===== src/rtl/lstm_fx_pkg.sv =====
// Fixed-point constants, FSM/activation enums and saturating arithmetic helpers
// shared by the LSTM cell-update stage.
package lstm_fx_pkg;

  localparam int unsigned WL    = 16;
  localparam int unsigned FRAC  = 8;
  localparam int unsigned HID   = 64;
  localparam int unsigned IDX_W = $clog2(HID);
  localparam int unsigned PW    = 2 * WL;
  localparam int unsigned SW    = WL + 1;

  localparam logic signed [WL-1:0] ONE     = WL'(1 << FRAC);
  localparam logic signed [WL-1:0] HALF    = WL'(1 << (FRAC - 1));
  localparam logic signed [WL-1:0] NEG_ONE = WL'(-(1 << FRAC));

  typedef enum logic [1:0] {
    S_WAIT_F,
    S_WAIT_I,
    S_SUM,
    S_WAIT_O
  } state_e;

  typedef enum logic {
    ACT_HSIG,
    ACT_HTANH
  } act_mode_e;

  // Clamp a wide signed value into WL bits; fits when all bits above WL-1 are sign copies.
  function automatic logic signed [WL-1:0] sat_wl(input logic signed [PW-1:0] x);
    if (x[PW-1:WL-1] == {(PW-WL+1){x[PW-1]}}) begin
      return x[WL-1:0];
    end
    return x[PW-1] ? {1'b1, {(WL-1){1'b0}}} : {1'b0, {(WL-1){1'b1}}};
  endfunction

  // Full-precision product, floor-shifted back to FRAC fractional bits.
  function automatic logic signed [WL-1:0] fx_mul(input logic signed [WL-1:0] a,
                                                   input logic signed [WL-1:0] b);
    logic signed [PW-1:0] p;
    p = PW'(a) * PW'(b);
    return sat_wl(p >>> FRAC);
  endfunction

  function automatic logic signed [WL-1:0] fx_add(input logic signed [WL-1:0] a,
                                                   input logic signed [WL-1:0] b);
    logic signed [SW-1:0] s;
    s = SW'(a) + SW'(b);
    return sat_wl(PW'(s));
  endfunction

endpackage


===== src/rtl/lstm_cell_update_if.sv =====
// Sequencer <-> cell-update stage bundle: gate strobes/values in, cell/hidden results out.
interface lstm_cell_update_if;
  import lstm_fx_pkg::*;

  logic                    f_done;
  logic                    i_done;
  logic                    o_done;
  logic signed [WL-1:0]    mem_net1;
  logic signed [WL-1:0]    mem_net2;
  logic signed [WL-1:0]    c_pre;
  logic signed [WL-1:0]    c_new;
  logic                    c_valid;
  logic signed [WL-1:0]    h_new;
  logic                    h_valid;
  logic [IDX_W-1:0]        cell_idx;
  logic                    step_done;
  logic                    seq_err;

  modport master (
    output f_done, i_done, o_done, mem_net1, mem_net2, c_pre,
    input  c_new, c_valid, h_new, h_valid, cell_idx, step_done, seq_err
  );

  modport slave (
    input  f_done, i_done, o_done, mem_net1, mem_net2, c_pre,
    output c_new, c_valid, h_new, h_valid, cell_idx, step_done, seq_err
  );

endinterface


===== src/rtl/lstm_hard_act.sv =====
// Combinational piecewise-linear activation: hard sigmoid or hard tanh by mode.
module lstm_hard_act
  import lstm_fx_pkg::*;
(
  input  act_mode_e             mode,
  input  logic signed [WL-1:0]  x,
  output logic signed [WL-1:0]  y_c
);

  logic signed [WL-1:0] lin;

  // x>>>2 plus one half cannot overflow WL bits, so clamp directly on lin.
  always_comb begin
    lin = x;
    y_c = x;
    if (mode == ACT_HSIG) begin
      lin = (x >>> 2) + HALF;
      if (lin[WL-1]) begin
        y_c = '0;
      end else if (lin > ONE) begin
        y_c = ONE;
      end else begin
        y_c = lin;
      end
    end else begin
      if (x > ONE) begin
        y_c = ONE;
      end else if (x < NEG_ONE) begin
        y_c = NEG_ONE;
      end else begin
        y_c = x;
      end
    end
  end

endmodule


===== src/rtl/lstm_cell_update.sv =====
// Per-element LSTM cell/hidden update: c = f*c_pre + i*g, h = o*tanh(c), pipelined
// so the next element's f can land in the same cycle as this element's o.
module lstm_cell_update
  import lstm_fx_pkg::*;
(
  input  logic               clk,
  input  logic               rst_n,
  lstm_cell_update_if.slave  bus
);

  state_e                state, state_n;
  logic signed [WL-1:0]  fc, fc_n;
  logic signed [WL-1:0]  ig, ig_n;
  logic signed [WL-1:0]  c_new_q, c_new_n;
  logic signed [WL-1:0]  h_new_q, h_new_n;
  logic                  c_valid_q, c_valid_n;
  logic                  h_valid_q, h_valid_n;
  logic                  step_done_q, step_done_n;
  logic                  seq_err_q, seq_err_n;
  logic [IDX_W-1:0]      elem_cnt, elem_cnt_n;
  logic [IDX_W-1:0]      cell_idx_q, cell_idx_n;

  logic signed [WL-1:0]  sig_fi_c, sig_o_c, tanh_g_c, tanh_c_c;
  logic signed [WL-1:0]  fc_calc_c, ig_calc_c, h_calc_c, sum_c;

  lstm_hard_act u_act_fi (.mode(ACT_HSIG),  .x(bus.mem_net1), .y_c(sig_fi_c));
  lstm_hard_act u_act_o  (.mode(ACT_HSIG),  .x(bus.mem_net1), .y_c(sig_o_c));
  lstm_hard_act u_act_g  (.mode(ACT_HTANH), .x(bus.mem_net2), .y_c(tanh_g_c));
  lstm_hard_act u_act_c  (.mode(ACT_HTANH), .x(c_new_q),      .y_c(tanh_c_c));

  assign fc_calc_c = fx_mul(sig_fi_c, bus.c_pre);
  assign ig_calc_c = fx_mul(sig_fi_c, tanh_g_c);
  assign h_calc_c  = fx_mul(sig_o_c, tanh_c_c);
  assign sum_c     = fx_add(fc, ig);

  // Next-state and datapath update; unexpected strobes only raise seq_err.
  always_comb begin
    state_n     = state;
    fc_n        = fc;
    ig_n        = ig;
    c_new_n     = c_new_q;
    c_valid_n   = 1'b0;
    h_new_n     = h_new_q;
    h_valid_n   = 1'b0;
    elem_cnt_n  = elem_cnt;
    cell_idx_n  = cell_idx_q;
    step_done_n = 1'b0;
    seq_err_n   = seq_err_q;

    case (state)
      S_WAIT_F: begin
        if (bus.i_done || bus.o_done) seq_err_n = 1'b1;
        if (bus.f_done) begin
          fc_n    = fc_calc_c;
          state_n = S_WAIT_I;
        end
      end
      S_WAIT_I: begin
        if (bus.o_done) seq_err_n = 1'b1;
        // A fresh f restarts the element and wins over a coincident i.
        if (bus.f_done) begin
          fc_n      = fc_calc_c;
          seq_err_n = 1'b1;
        end else if (bus.i_done) begin
          ig_n    = ig_calc_c;
          state_n = S_SUM;
        end
      end
      S_SUM: begin
        if (bus.f_done || bus.i_done || bus.o_done) seq_err_n = 1'b1;
        c_new_n   = sum_c;
        c_valid_n = 1'b1;
        state_n   = S_WAIT_O;
      end
      S_WAIT_O: begin
        if (bus.i_done) seq_err_n = 1'b1;
        if (bus.o_done) begin
          h_new_n     = h_calc_c;
          h_valid_n   = 1'b1;
          cell_idx_n  = elem_cnt;
          step_done_n = (elem_cnt == IDX_W'(HID - 1));
          elem_cnt_n  = (elem_cnt == IDX_W'(HID - 1)) ? '0 : elem_cnt + IDX_W'(1);
          state_n     = S_WAIT_F;
          if (bus.f_done) begin
            fc_n    = fc_calc_c;
            state_n = S_WAIT_I;
          end
        end else if (bus.f_done) begin
          seq_err_n = 1'b1;
        end
      end
      default: state_n = S_WAIT_F;
    endcase
  end

  always_ff @(posedge clk) begin
    if (!rst_n) begin
      state       <= S_WAIT_F;
      fc          <= '0;
      ig          <= '0;
      c_new_q     <= '0;
      c_valid_q   <= 1'b0;
      h_new_q     <= '0;
      h_valid_q   <= 1'b0;
      elem_cnt    <= '0;
      cell_idx_q  <= '0;
      step_done_q <= 1'b0;
      seq_err_q   <= 1'b0;
    end else begin
      state       <= state_n;
      fc          <= fc_n;
      ig          <= ig_n;
      c_new_q     <= c_new_n;
      c_valid_q   <= c_valid_n;
      h_new_q     <= h_new_n;
      h_valid_q   <= h_valid_n;
      elem_cnt    <= elem_cnt_n;
      cell_idx_q  <= cell_idx_n;
      step_done_q <= step_done_n;
      seq_err_q   <= seq_err_n;
    end
  end

  assign bus.c_new     = c_new_q;
  assign bus.c_valid   = c_valid_q;
  assign bus.h_new     = h_new_q;
  assign bus.h_valid   = h_valid_q;
  assign bus.cell_idx  = cell_idx_q;
  assign bus.step_done = step_done_q;
  assign bus.seq_err   = seq_err_q;

endmodule


===== src/flat_wrapper.sv =====
// flat-port wrapper written by rule: the top's interface ports become plain ports
module lstm_cell_update_flat import lstm_fx_pkg::*;
  (clk, rst_n, bus_f_done, bus_i_done, bus_o_done, bus_mem_net1, bus_mem_net2, bus_c_pre, bus_c_new, bus_c_valid, bus_h_new, bus_h_valid, bus_cell_idx, bus_step_done, bus_seq_err);
  lstm_cell_update_if bus_i ();
  input  logic clk;
  input  logic rst_n;
  input wire logic [$bits(bus_i.f_done)-1:0] bus_f_done;
  input wire logic [$bits(bus_i.i_done)-1:0] bus_i_done;
  input wire logic [$bits(bus_i.o_done)-1:0] bus_o_done;
  input wire logic [$bits(bus_i.mem_net1)-1:0] bus_mem_net1;
  input wire logic [$bits(bus_i.mem_net2)-1:0] bus_mem_net2;
  input wire logic [$bits(bus_i.c_pre)-1:0] bus_c_pre;
  output wire logic [$bits(bus_i.c_new)-1:0] bus_c_new;
  output wire logic [$bits(bus_i.c_valid)-1:0] bus_c_valid;
  output wire logic [$bits(bus_i.h_new)-1:0] bus_h_new;
  output wire logic [$bits(bus_i.h_valid)-1:0] bus_h_valid;
  output wire logic [$bits(bus_i.cell_idx)-1:0] bus_cell_idx;
  output wire logic [$bits(bus_i.step_done)-1:0] bus_step_done;
  output wire logic [$bits(bus_i.seq_err)-1:0] bus_seq_err;
  assign bus_i.f_done = bus_f_done;
  assign bus_i.i_done = bus_i_done;
  assign bus_i.o_done = bus_o_done;
  assign bus_i.mem_net1 = bus_mem_net1;
  assign bus_i.mem_net2 = bus_mem_net2;
  assign bus_i.c_pre = bus_c_pre;
  assign bus_c_new = bus_i.c_new;
  assign bus_c_valid = bus_i.c_valid;
  assign bus_h_new = bus_i.h_new;
  assign bus_h_valid = bus_i.h_valid;
  assign bus_cell_idx = bus_i.cell_idx;
  assign bus_step_done = bus_i.step_done;
  assign bus_seq_err = bus_i.seq_err;
  lstm_cell_update u_core (.clk(clk), .rst_n(rst_n), .bus(bus_i));
endmodule

===== config.mk =====
export PLATFORM = ihp-sg13g2
export DESIGN_NAME = lstm_cell_update_flat
export DESIGN_NICKNAME = d
export VERILOG_FILES = /design/src/rtl/lstm_fx_pkg.sv /design/src/rtl/lstm_cell_update_if.sv /design/src/rtl/lstm_hard_act.sv /design/src/rtl/lstm_cell_update.sv /design/src/flat_wrapper.sv
export SDC_FILE = /design/constraint.sdc
export NUM_CORES = 1
export LEC_CHECK = 0
export ABC_AREA = 1
export BUFFER_PORTS_ARGS = -buffer_cell sg13g2_buf_2
export CORE_ASPECT_RATIO = 2
export CORE_UTILIZATION = 35
export CTS_CLUSTER_SIZE = 4
export DETAILED_ROUTE_END_ITERATION = 8
export GPL_TIMING_DRIVEN = 0
export PLACE_DENSITY = 0.48
export SYNTH_ARGS = -nofsm -noshare
export SYNTH_HDL_FRONTEND = slang
export SYNTH_SLANG_ARGS = --single-unit

===== constraint.sdc =====
create_clock -name clk -period 5.04 [get_ports clk]
set_clock_uncertainty 0.1 [all_clocks]
set_input_delay 1.26 -clock clk [delete_from_list [all_inputs] [get_ports clk]]
set_output_delay 1.26 -clock clk [all_outputs]
set_load 0.02 [all_outputs]

==> results_dict.tcl, run 1 <==
set metrics [dict create \
    status "finished, violations left" \
    violations "setup timing" \
    clk_pin_slew_ns 0.02 \
    vias_per_cell 5.682 \
    power.density_nw_per_um2 82.29 \
    hold_class "flop to flop" \
    r2r_end "u_core.bus.h_new[7]" \
    clock_tree.buffer_depth 3 \
    post_dp_cell_area_um2 32020 \
    worst_path_max_delay_cell "xnor2_1" \
    grt_pass1_vias 19119 \
    drive_gt1_share_pct 14.72 \
    metal4_usage_pct 3.180 \
    setup_viol 18 \
    worst_slack_ns -0.2298 \
    post_drt_wl_per_cell_um 25.82 \
    sequentialPowerShare_pct 26.1 \
    clk_latency_ns 0.24 \
    reg2reg_slack_ns 0.77 \
    use_metal2_pct 30.82 \
    synth-compound-area-share_pct 14.02 \
    gp_congestion 0.5357 \
    max_slew_margin_pct 75.39 \
    synth_xor_area_share_pct 23.34 \
    ys.flop_type "dfrbpq_1" \
    fanout_violations 0 \
    ir_drop_mv 1.332 \
    intPower_w 0.002145 \
    drt.antenna.violating_nets 0 \
    fmax_ghz 0.1898 \
    criticalPathCategory "input pin to flop" \
    yosysWarnings 1 \
    synth.avg_cell_area_um2 10.38 \
    root_buffer "buf_16" \
    grt_pass1_wl_mm 138.3 \
    hpwl_mm 77.30 \
    hold_path_end "u_core.bus.seq_err" \
    worstHoldStart "u_core.bus.seq_err" \
    rsz0062_at_grt "yes" \
    synth.distinct_cells 38 \
    whs_ns 0.1822 \
    drv_cap 0 \
    die_x_um 243.0 \
    hold_viol 0 \
    top_usage_layer "Metal2" \
    antenna_cells 0 \
    port_buffers 79 \
    cp_data_arrival_time_ns 5.28 \
    finalCriticalPeriod_ns 5.270 \
    switching_share_pct 32.81 \
    post-route-period-util_pct 104.6 \
    synthToLayoutAreaGrowth_pct 28.32 \
    nets 3744 \
    taps 0 \
    fin_area_um2 38860 \
    drt_wl_total_mm 95.42 \
    p_clk_share_pct 30.7 \
    worstPathRequired_ns 5.05 \
    cts_buffers 25 \
    r2r-start "u_core.bus.c_new[9]" \
    coreArea_um2 85440 \
    use_metal3_pct 13.10 \
    syn-cell-area_um2 30280 \
    finalPower_w 0.003197 \
    std_cell_rows 109 \
    crit_path_start_kind "input pin" \
    ys_ff_latch 70 \
    io_pins 95 \
    worst_pin_slew_ns 0.6170 \
    antenna_found_initial 0 \
    synthMuxAreaShare_pct 0 \
    critPathMaxStageDelay_ns 0.18 \
    clock-sinks 70 \
    grt_max_degree 9 \
    path_common_cell "xnor2_1" \
    p_leak_nw 3041 \
    drt_iter0_drc 1380 \
    yosysSeqAreaShare_pct 11.32 \
    critPathMaxFanout 7 \
    drv_slew 0 \
    r2r_cells 39 \
    die-area_um2 109600 \
    critPathLaunch "bus_mem_net1[9]" \
    drc 0 \
    hold_buffers 0 \
    comb_power_share_pct 43.2 \
    power.net_switching_w 0.001049 \
    via_count 20995 \
    start_util_pct 35.44 \
    hold_depth 2 \
    place_inst 3135 \
    synth_simple_gate_area_share_pct 39.91 \
    instances_no_fill 3695 \
    ctsHtreeMaxLevel 4 \
    synthCells 2916 \
    synth_comb_area_leader "simple AND/OR/NAND/NOR gates" \
    setup_tns_ns -2.895 \
    first_pass_iters 5 \
    crit_path_end_kind "flop" \
    grt-ovfl-total 0 \
    grtUsageTotal_pct 11.28 \
    chipHeight_um 451.0 \
    cts_tree "done" \
]
area by class of cell:
cell class | count | area [µm²]
Buffer | 112 | 1544
Clock buffer | 25 | 1134
Clock inverter | 6 | 32.66
Fill cell | 5785 | 46580
Inverter | 340 | 1950
Multi-Input combinational cell | 2384 | 23970
Sequential cell | 70 | 3429
Tie cell | 70 | 508.0
Timing Repair Buffer | 688 | 6285
worst max-delay path, delay by kind of cell:
kind | cells | cell delay [ns]
AOI/OAI and AO/OA | 1 | 0.11
xor gates and xnor gates | 10 | 1.38
buffers and inverters | 10 | 0.83
and+or+nand+nor | 20 | 1.69
cell usage after synthesis (all sizes together), types with 53 or more instances:
library cell  number  share of area [%]
dfrbpq            70                 11
nand2            524                 13
xnor2            286                 14
buf              121                5.0
nand2b           116                3.6
o21ai            152                4.6
nor2             421                 11
nor2b            104                3.2
inv              340                6.3
nand3            146                4.4
nor3              53                1.6
a21oi            221                6.7
xor2             201                9.6
through the flow:
stage | utilization [%] | setup slack [ns]
after floorplan | - | 0.2586
after global placement | 36.87 | -0.7801
after detailed placement | 37.47 | -1.513
after CTS | 44.10 | -0.1824
after global routing | 45.48 | -0.5735
final | 45.48 | -0.2298
cells by family (layout without fill, tap and decap cells):
family / count (synthesis) / in the layout
xor gates and xnor gates: 487 / 487
other: 1 / 70
buffers and inverters: 461 / 1171
AOI/OAI and AO/OA: 442 / 442
DFF: 70 / 70
and+or+nand+nor: 1455 / 1455
routing by layer:
layer   up-vias  wire length (µm)
Metal5        -                54
Metal4        8             12180
Metal3      946             30630
Metal2     9339             52560
Metal1    10702                 -
layout by cell type (no fill, tap or decap), types with 3 or more instances in the layout:
master | netlist | routed
nor2b_2 | 7 | 21
nor3_2 | 2 | 4
nand2_1 | 448 | 399
xor2_1 | 201 | 201
or3_1 | 3 | 3
and2_1 | 33 | 33
or2_1 | 21 | 21
nand3_1 | 146 | 146
a21oi_2 | 3 | 34
buf_4 | 21 | 32
nand3b_1 | 5 | 5
inv_2 | 17 | 23
buf_8 | 19 | 43
nor2_2 | 39 | 75
nor2_1 | 382 | 346
buf_16 | 4 | 48
dfrbpq_1 | 70 | 70
inv_4 | 5 | 6
inv_1 | 317 | 315
o21ai_1 | 152 | 152
nand2_2 | 76 | 125
a21oi_1 | 218 | 187
buf_1 | 59 | 585
a221oi_1 | 16 | 16
tiehi | 1 | 70
xnor2_1 | 286 | 286
a21o_1 | 20 | 20
nand2b_1 | 107 | 103
nor3_1 | 51 | 49
buf_2 | 18 | 117
nor2b_1 | 97 | 83
nand4_1 | 22 | 22
a22oi_1 | 33 | 33
nand2b_2 | 9 | 13
worst max-delay path by stage:
stage,endpoint,slack [ns]
global placement,u_core.ig[7],-0.78
CTS,u_core.ig[7],-0.18
finish,u_core.ig[7],-0.23
detailed placement,u_core.ig[7],-1.51
global route,u_core.ig[7],-0.57
floorplan,u_core.fc[14],0.26
state kept, by name, summed over array words and instances (netlist names), 2 cells and up:
register,flops
u_core.bus.h_new,10
u_core.ig,10
u_core.bus.cell_idx,6
u_core.bus.c_new,16
u_core.state,2
u_core.elem_cnt,6
u_core.fc,16
power by group through the flow:
stage          Combinational (W)  Sequential, W  Clock (W)
6_report                 0.00138       0.000833   0.000982
5_1_grt                  0.00152       0.000837    0.00102
4_1_cts                  0.00127       0.000835   0.000990
3_5_place_dp             0.00108       0.000839          0
3_3_place_gp             0.00105       0.000839          0
2_1_floorplan           0.000814       0.000823          0
timing repair:
item                       CTS  global route
setup buffers              465           139
setup endpoints to repair   33            29
pin swaps                  169           168
resized for setup          203           103
Power figures use the tool's default switching activity.
==> run 2, diff against run 1 <==
REMOVE_ABC_BUFFERS = 1   (was unset)
SLEW_MARGIN = 20   (was unset)
==> run 2 against run 1 <==
Highest routed layer unchanged. Count of clock-buffer cells in the layout decreased by 8. Die area unchanged. Worst hold slack improved by 0.0029 ns. Non-clock buffer count decreased by 241. Power decreased by 14%. Via count decreased by 6.4%. Final cell count decreased by 6.6%. Clock power decreased by 28%. Core utilization decreased by 3.2 points. The run ends with fanout limit, setup timing unresolved.
==> results_dict.tcl, run 2 (synthesized netlist as in run 1, its figures left out) <==
set metrics [dict create \
    status "finished, violations left" \
    violations "fanout limit, setup timing" \
    post-route-period-util_pct 103.9 \
    hpwl_mm 70.03 \
    grt-ovfl-total 0 \
    use_metal3_pct 12.16 \
    drt_iter0_drc 1455 \
    first_pass_iters 5 \
    fanout_violations 1 \
    root_buffer "buf_16" \
    taps 0 \
    die-area_um2 109600 \
    vias_per_cell 5.694 \
    comb_power_share_pct 44.6 \
    fmax_ghz 0.1910 \
    drv_slew 0 \
    worst_slack_ns -0.1963 \
    drive_gt1_share_pct 13.88 \
    metal4_usage_pct 1.590 \
    grt_pass1_vias 18016 \
    setup_tns_ns -1.568 \
    clock_tree.buffer_depth 2 \
    p_clk_share_pct 25.7 \
    ir_drop_mv 3.276 \
    setup_viol 12 \
    hold_viol 0 \
    crit_path_end_kind "flop" \
    coreArea_um2 85440 \
    cp_data_arrival_time_ns 5.24 \
    hold_class "flop to flop" \
    port_buffers 92 \
    top_usage_layer "Metal2" \
    post_dp_cell_area_um2 30880 \
    cts_buffers 17 \
    grt_max_degree 17 \
    clk_pin_slew_ns 0.02 \
    sequentialPowerShare_pct 29.7 \
    clock-sinks 70 \
    worstPathRequired_ns 5.04 \
    fin_area_um2 36160 \
    hold_buffers 0 \
    power.density_nw_per_um2 76.37 \
    power.net_switching_w 0.0009315 \
    drt.antenna.violating_nets 0 \
    nets 3495 \
    start_util_pct 35.44 \
    post_drt_wl_per_cell_um 25.02 \
    criticalPathCategory "input pin to flop" \
    via_count 19644 \
    ctsHtreeMaxLevel 4 \
    std_cell_rows 109 \
    final_cell_mix "nand2_1 (417), buf_1 (372), nor2_1 (356)" \
    critPathMaxFanout 8 \
    die_x_um 243.0 \
    use_metal2_pct 29.13 \
    clk_latency_ns 0.22 \
    intPower_w 0.001827 \
    drt_wl_total_mm 86.32 \
    max_slew_margin_pct 62.83 \
    rsz0062_at_grt "yes" \
    layout_commonest_cell "nand2_1" \
    n_fill_cell 5815 \
    drc 0 \
    grtUsageTotal_pct 10.28 \
    drv_cap 0 \
    antenna_cells 0 \
    path_common_cell "nand2_2" \
    io_pins 95 \
    switching_share_pct 33.73 \
    gp_congestion 0.4772 \
    grt_pass1_wl_mm 128.3 \
    crit_path_start_kind "input pin" \
    worst_path_max_delay_cell "xnor2_1" \
    worst_pin_slew_ns 0.9319 \
    fin_util_pct 42.33 \
    cts_tree "done" \
    critPathMaxStageDelay_ns 0.18 \
    place_ws_ns -2.062 \
    finalCriticalPeriod_ns 5.236 \
    chipHeight_um 451.0 \
    p_leak_nw 3194 \
    antenna_found_initial 0 \
    synthToLayoutAreaGrowth_pct 19.41 \
]
[run 2: cell count changes in the layout (fill, tap and decap cells not counted), sizes merged]
cell | previous run | this run
buf | 825 | 576
inv | 346 | 350
[run 2: routing by layer]
| metal | vias up | part of all wire, % | wire length (µm) |
|---|---|---|---|
| Metal5 | - | 0.030 | 26 |
| Metal4 | 8 | 9.8 | 8495 |
| Metal3 | 789 | 32 | 27890 |
| Metal2 | 8644 | 58 | 49910 |
| Metal1 | 10203 | - | - |
[run 2: final cells by class]
cell class,instances,area (µm²),area share [%]
Clock inverter,10,54.43,0.1505
Inverter,340,2001,5.534
Clock buffer,17,771.1,2.132
Timing Repair Buffer,559,5545,15.33
Multi-Input combinational cell,2384,23850,65.96
Tie cell,70,508.0,1.405
Sequential cell,70,3429,9.483
[run 2: final timing paths]
path | start | end | slack, ns | cells after the start
worst max-delay path | bus_mem_net1[10] | u_core.fc[14] | -0.20 | 44
worst min-delay path | u_core.bus.h_new[3] | u_core.bus.h_new[3] | 0.19 | 2
worst max register to register | u_core.bus.c_new[6] | u_core.bus.h_new[2] | 0.43 | 37
worst min register to register | u_core.bus.h_new[3] | u_core.bus.h_new[3] | 0.19 | 2
[run 2: power groups by stage]
stage | Sequential, W | Combinational (W) | Clock (W)
after floorplan | 0.000825 | 0.000766 | 0
after global placement | 0.000827 | 0.000986 | 0
after detailed placement | 0.000826 | 0.00102 | 0
after CTS | 0.000820 | 0.00120 | 0.000726
after global routing | 0.000823 | 0.00137 | 0.000750
final | 0.000820 | 0.00123 | 0.000709
[run 2: repair_timing]
action,in CTS,in global routing
pin swaps,132,132
gates resized for setup,206,84
endpoints found under the hold margin,0,0
setup endpoints to repair,36,31
setup buffers,316,108
[run 2: critical path, delay by kind of cell]
family,cells,cell delay (ns)
simple gates,28,2.17
compound gates,1,0.09
xor+xnor,7,1.07
buf+inv,8,0.61
[run 2: through the flow]
step | std cells | hold WS, ns | power (W)
after floorplan | 2864 | 0.1793 | 0.001590
after global placement | 2956 | 0.1784 | 0.001812
after CTS | 3392 | 0.1897 | 0.002742
final | 3450 | 0.1851 | 0.002762
after global routing | 3450 | 0.2039 | 0.002940
after detailed placement | 3065 | 0.1806 | 0.001850
==> run 3, diff against run 2 <==
ABC_AREA = 0   (was 1)
SETUP_SLACK_MARGIN = 0.3   (was unset)
==> run 3 against run 2 <==
The run still ends with fanout limit, setup timing unresolved. Setup slack better by 0.012 ns. First-iteration DRC count is 28% higher. Clock power is 1% lower. Count of clock-buffer cells in the layout stayed put. Sequential power is 2.6% lower. Register-to-register slack worse by 0.04 ns. Core utilization is 0.91 points lower. Die area is 10% higher. Worst hold slack better by 0.0048 ns. Sequential share of layout area is 0.80 points lower. Final cell count is 4.5% higher. Largest power group unchanged.
==> results_dict.tcl, run 3 <==
set metrics [dict create \
    status "finished, violations left" \
    violations "fanout limit, setup timing" \
    worst_path_max_delay_cell "mux2_2" \
    yosysSeqAreaShare_pct 10.15 \
    yosysWarnings 1 \
    hold_path_end "u_core.bus.cell_idx[2]" \
    port_buffers 92 \
    hold_viol 0 \
    io_pins 95 \
    first_pass_iters 5 \
    syn-cell-area_um2 33790 \
    critPathMaxFanout 8 \
    chipHeight_um 474.4 \
    cp_data_arrival_time_ns 5.22 \
    ys_ff_latch 70 \
    start_util_pct 35.44 \
    drive_gt1_share_pct 11.29 \
    drt_wl_total_mm 109.3 \
    via_count 23470 \
    clock_tree.buffer_depth 2 \
    worstPathRequired_ns 5.04 \
    place_inst 3272 \
    hold_buffers 0 \
    synthToLayoutAreaGrowth_pct 16.87 \
    drc 0 \
    die-area_um2 120800 \
    synthDominantAreaCellType "xnor2_1" \
    n_fill_cell 6443 \
    layout_commonest_cell "nand2_1" \
    drt_iter0_drc 1860 \
    drv_cap 0 \
    ctsHtreeMaxLevel 4 \
    vias_per_cell 6.509 \
    root_buffer "buf_16" \
    crit_path_start_kind "input pin" \
    finalCriticalPeriod_ns 5.224 \
    antenna_cells 0 \
    critPathMaxStageDelay_ns 0.24 \
    clock-sinks 70 \
    gp_congestion 0.5152 \
    drv_slew 0 \
    synth_commonest_cells "nand2_1 (534), xnor2_1 (388), nor2_1 (319), o21ai_1 (264), a21oi_1 (251)" \
    synth_most_common_cell "nand2_1" \
    r2r-start "u_core.bus.c_new[5]" \
    rsz0062_at_grt "yes" \
    hold_depth 2 \
    ff_latch_area_um2 3429 \
    instances_no_fill 3606 \
    taps 0 \
    cts_buffers 17 \
    grtUsageTotal_pct 11.46 \
    grt_pass1_wl_mm 157.1 \
    nets 3651 \
    p_leak_nw 3623 \
    multi_input_area_um2 27340 \
    reg2reg_slack_ns 0.39 \
    clk_latency_ns 0.22 \
    drt.antenna.violating_nets 0 \
    coreArea_um2 95360 \
    ys.flop_type "dfrbpq_1" \
    max_slew_margin_pct 74.03 \
    fanout_violations 1 \
    path_common_cell "buf_1" \
    clk_pin_slew_ns 0.02 \
    r2r_cells 36 \
    synth_area_leaders "xnor2_1 (17%), nand2_1 (11%), dfrbpq_1 (10%), o21ai_1 (7.1%), nor2_1 (6.9%)" \
    worstHoldStart "u_core.elem_cnt[2]" \
    antenna_found_initial 0 \
    worst_slack_ns -0.1838 \
    setup_viol 10 \
    post-route-period-util_pct 103.6 \
    hold_class "flop to flop" \
    ir_drop_mv 2.551 \
    crit_path_end_kind "flop" \
    r2r_end "u_core.bus.h_new[2]" \
    worst_pin_slew_ns 0.6511 \
    place_ws_ns -2.211 \
    power.density_nw_per_um2 59.70 \
    synth.avg_cell_area_um2 10.63 \
    grt-ovfl-total 0 \
    cts_tree "done" \
    fmax_ghz 0.1914 \
    synth_top_area_share_pct 16.67 \
    grt_pass1_vias 20871 \
    die_x_um 254.7 \
    hpwl_mm 88.08 \
    criticalPathCategory "input pin to flop" \
    synth.distinct_cells 38 \
    final_cell_mix "nand2_1 (510), buf_1 (395), xnor2_1 (388)" \
    std_cell_rows 115 \
    grt_max_degree 17 \
    post_dp_cell_area_um2 34130 \
    fin_area_um2 39490 \
    post_drt_wl_per_cell_um 30.31 \
    synthCells 3180 \
]
[run 3: layout make-up]
| cell class | count | share of cell area [%] |
|---|---|---|
| Inverter | 103 | 1.452 |
| Timing Repair Buffer | 663 | 17.26 |
| Clock buffer | 17 | 1.953 |
| Multi-Input combinational cell | 2673 | 69.23 |
| Sequential cell | 70 | 8.683 |
| Clock inverter | 10 | 0.1378 |
| Tie cell | 70 | 1.286 |
[run 3: how the worst max path moves through the flow]
stage | startpoint | to | slack (ns) | cells past startpoint
final | bus_mem_net1[3] | u_core.bus.h_new[2] | -0.18 | 34
after detailed placement | bus_mem_net1[9] | u_core.bus.h_new[7] | -2.21 | 32
after CTS | bus_mem_net1[9] | u_core.ig[5] | -0.04 | 33
after global routing | bus_mem_net1[4] | u_core.bus.h_new[2] | -0.45 | 36
after floorplan | bus_mem_net1[9] | u_core.bus.h_new[7] | -1.24 | 23
after global placement | bus_mem_net1[15] | u_core.fc[14] | -4.52 | 24
[run 3: critical path, delay by kind of cell]
family                 cells  cell delay, ns
XOR/XNOR                   6            0.91
multiplexers               2            0.40
AO/OA/AOI/OAI              6            0.84
AND/OR/NAND/NOR            4            0.38
buffers and inverters     16            1.41
[run 3: cells by family (layout without fill, tap and decap cells)]
family,Yosys count,count (layout),share of synthesized area (%)
buffers and inverters,436,793,10.29
and+or+nand+nor,1447,1447,35.72
DFF,70,70,10.15
other,1,70,0.02148
muxes,34,34,1.890
AOI/OAI and AO/OA,673,673,19.64
xor gates and xnor gates,519,519,22.30
[run 3: timing repair]
action,4_1_cts,5_1_grt
endpoints found under the setup margin,36,30
pin swaps,109,120
cloned,0,0
setup buffers,193,114
resized for setup,313,92
[run 3: power breakdown]
| part | internal, W | switching, W | total [W] |
|---|---|---|---|
| registers | 0.000782 | 0.0000167 | 0.000799 |
| logic | 0.000338 | 0.000520 | 0.000859 |
| clock network | 0.000492 | 0.000205 | 0.000700 |
| total | 0.00161 | 0.000742 | 0.00236 |
[run 3: through the flow]
stage | util, % | setup TNS [ns] | power (W) | hold slack [ns]
2_1_floorplan | - | -21.32 | 0.001267 | 0.1732
3_3_place_gp | 33.78 | -139.98 | 0.001488 | 0.1794
3_5_place_dp | 35.79 | -53.37 | 0.001544 | 0.1842
4_1_cts | 39.89 | -0.05877 | 0.002321 | 0.1737
5_1_grt | 41.42 | -4.986 | 0.002465 | 0.2087
6_report | 41.42 | -0.8186 | 0.002358 | 0.1899
[run 3: per-layer routing]
| layer | wire, µm | GRT usage, % | vias up |
|---|---|---|---|
| Metal5 | 75 | 0 | - |
| Metal4 | 12850 | 1.770 | 11 |
| Metal3 | 40030 | 14.82 | 1347 |
| Metal2 | 56320 | 31.19 | 10818 |
| Metal1 | - | - | 11294 |
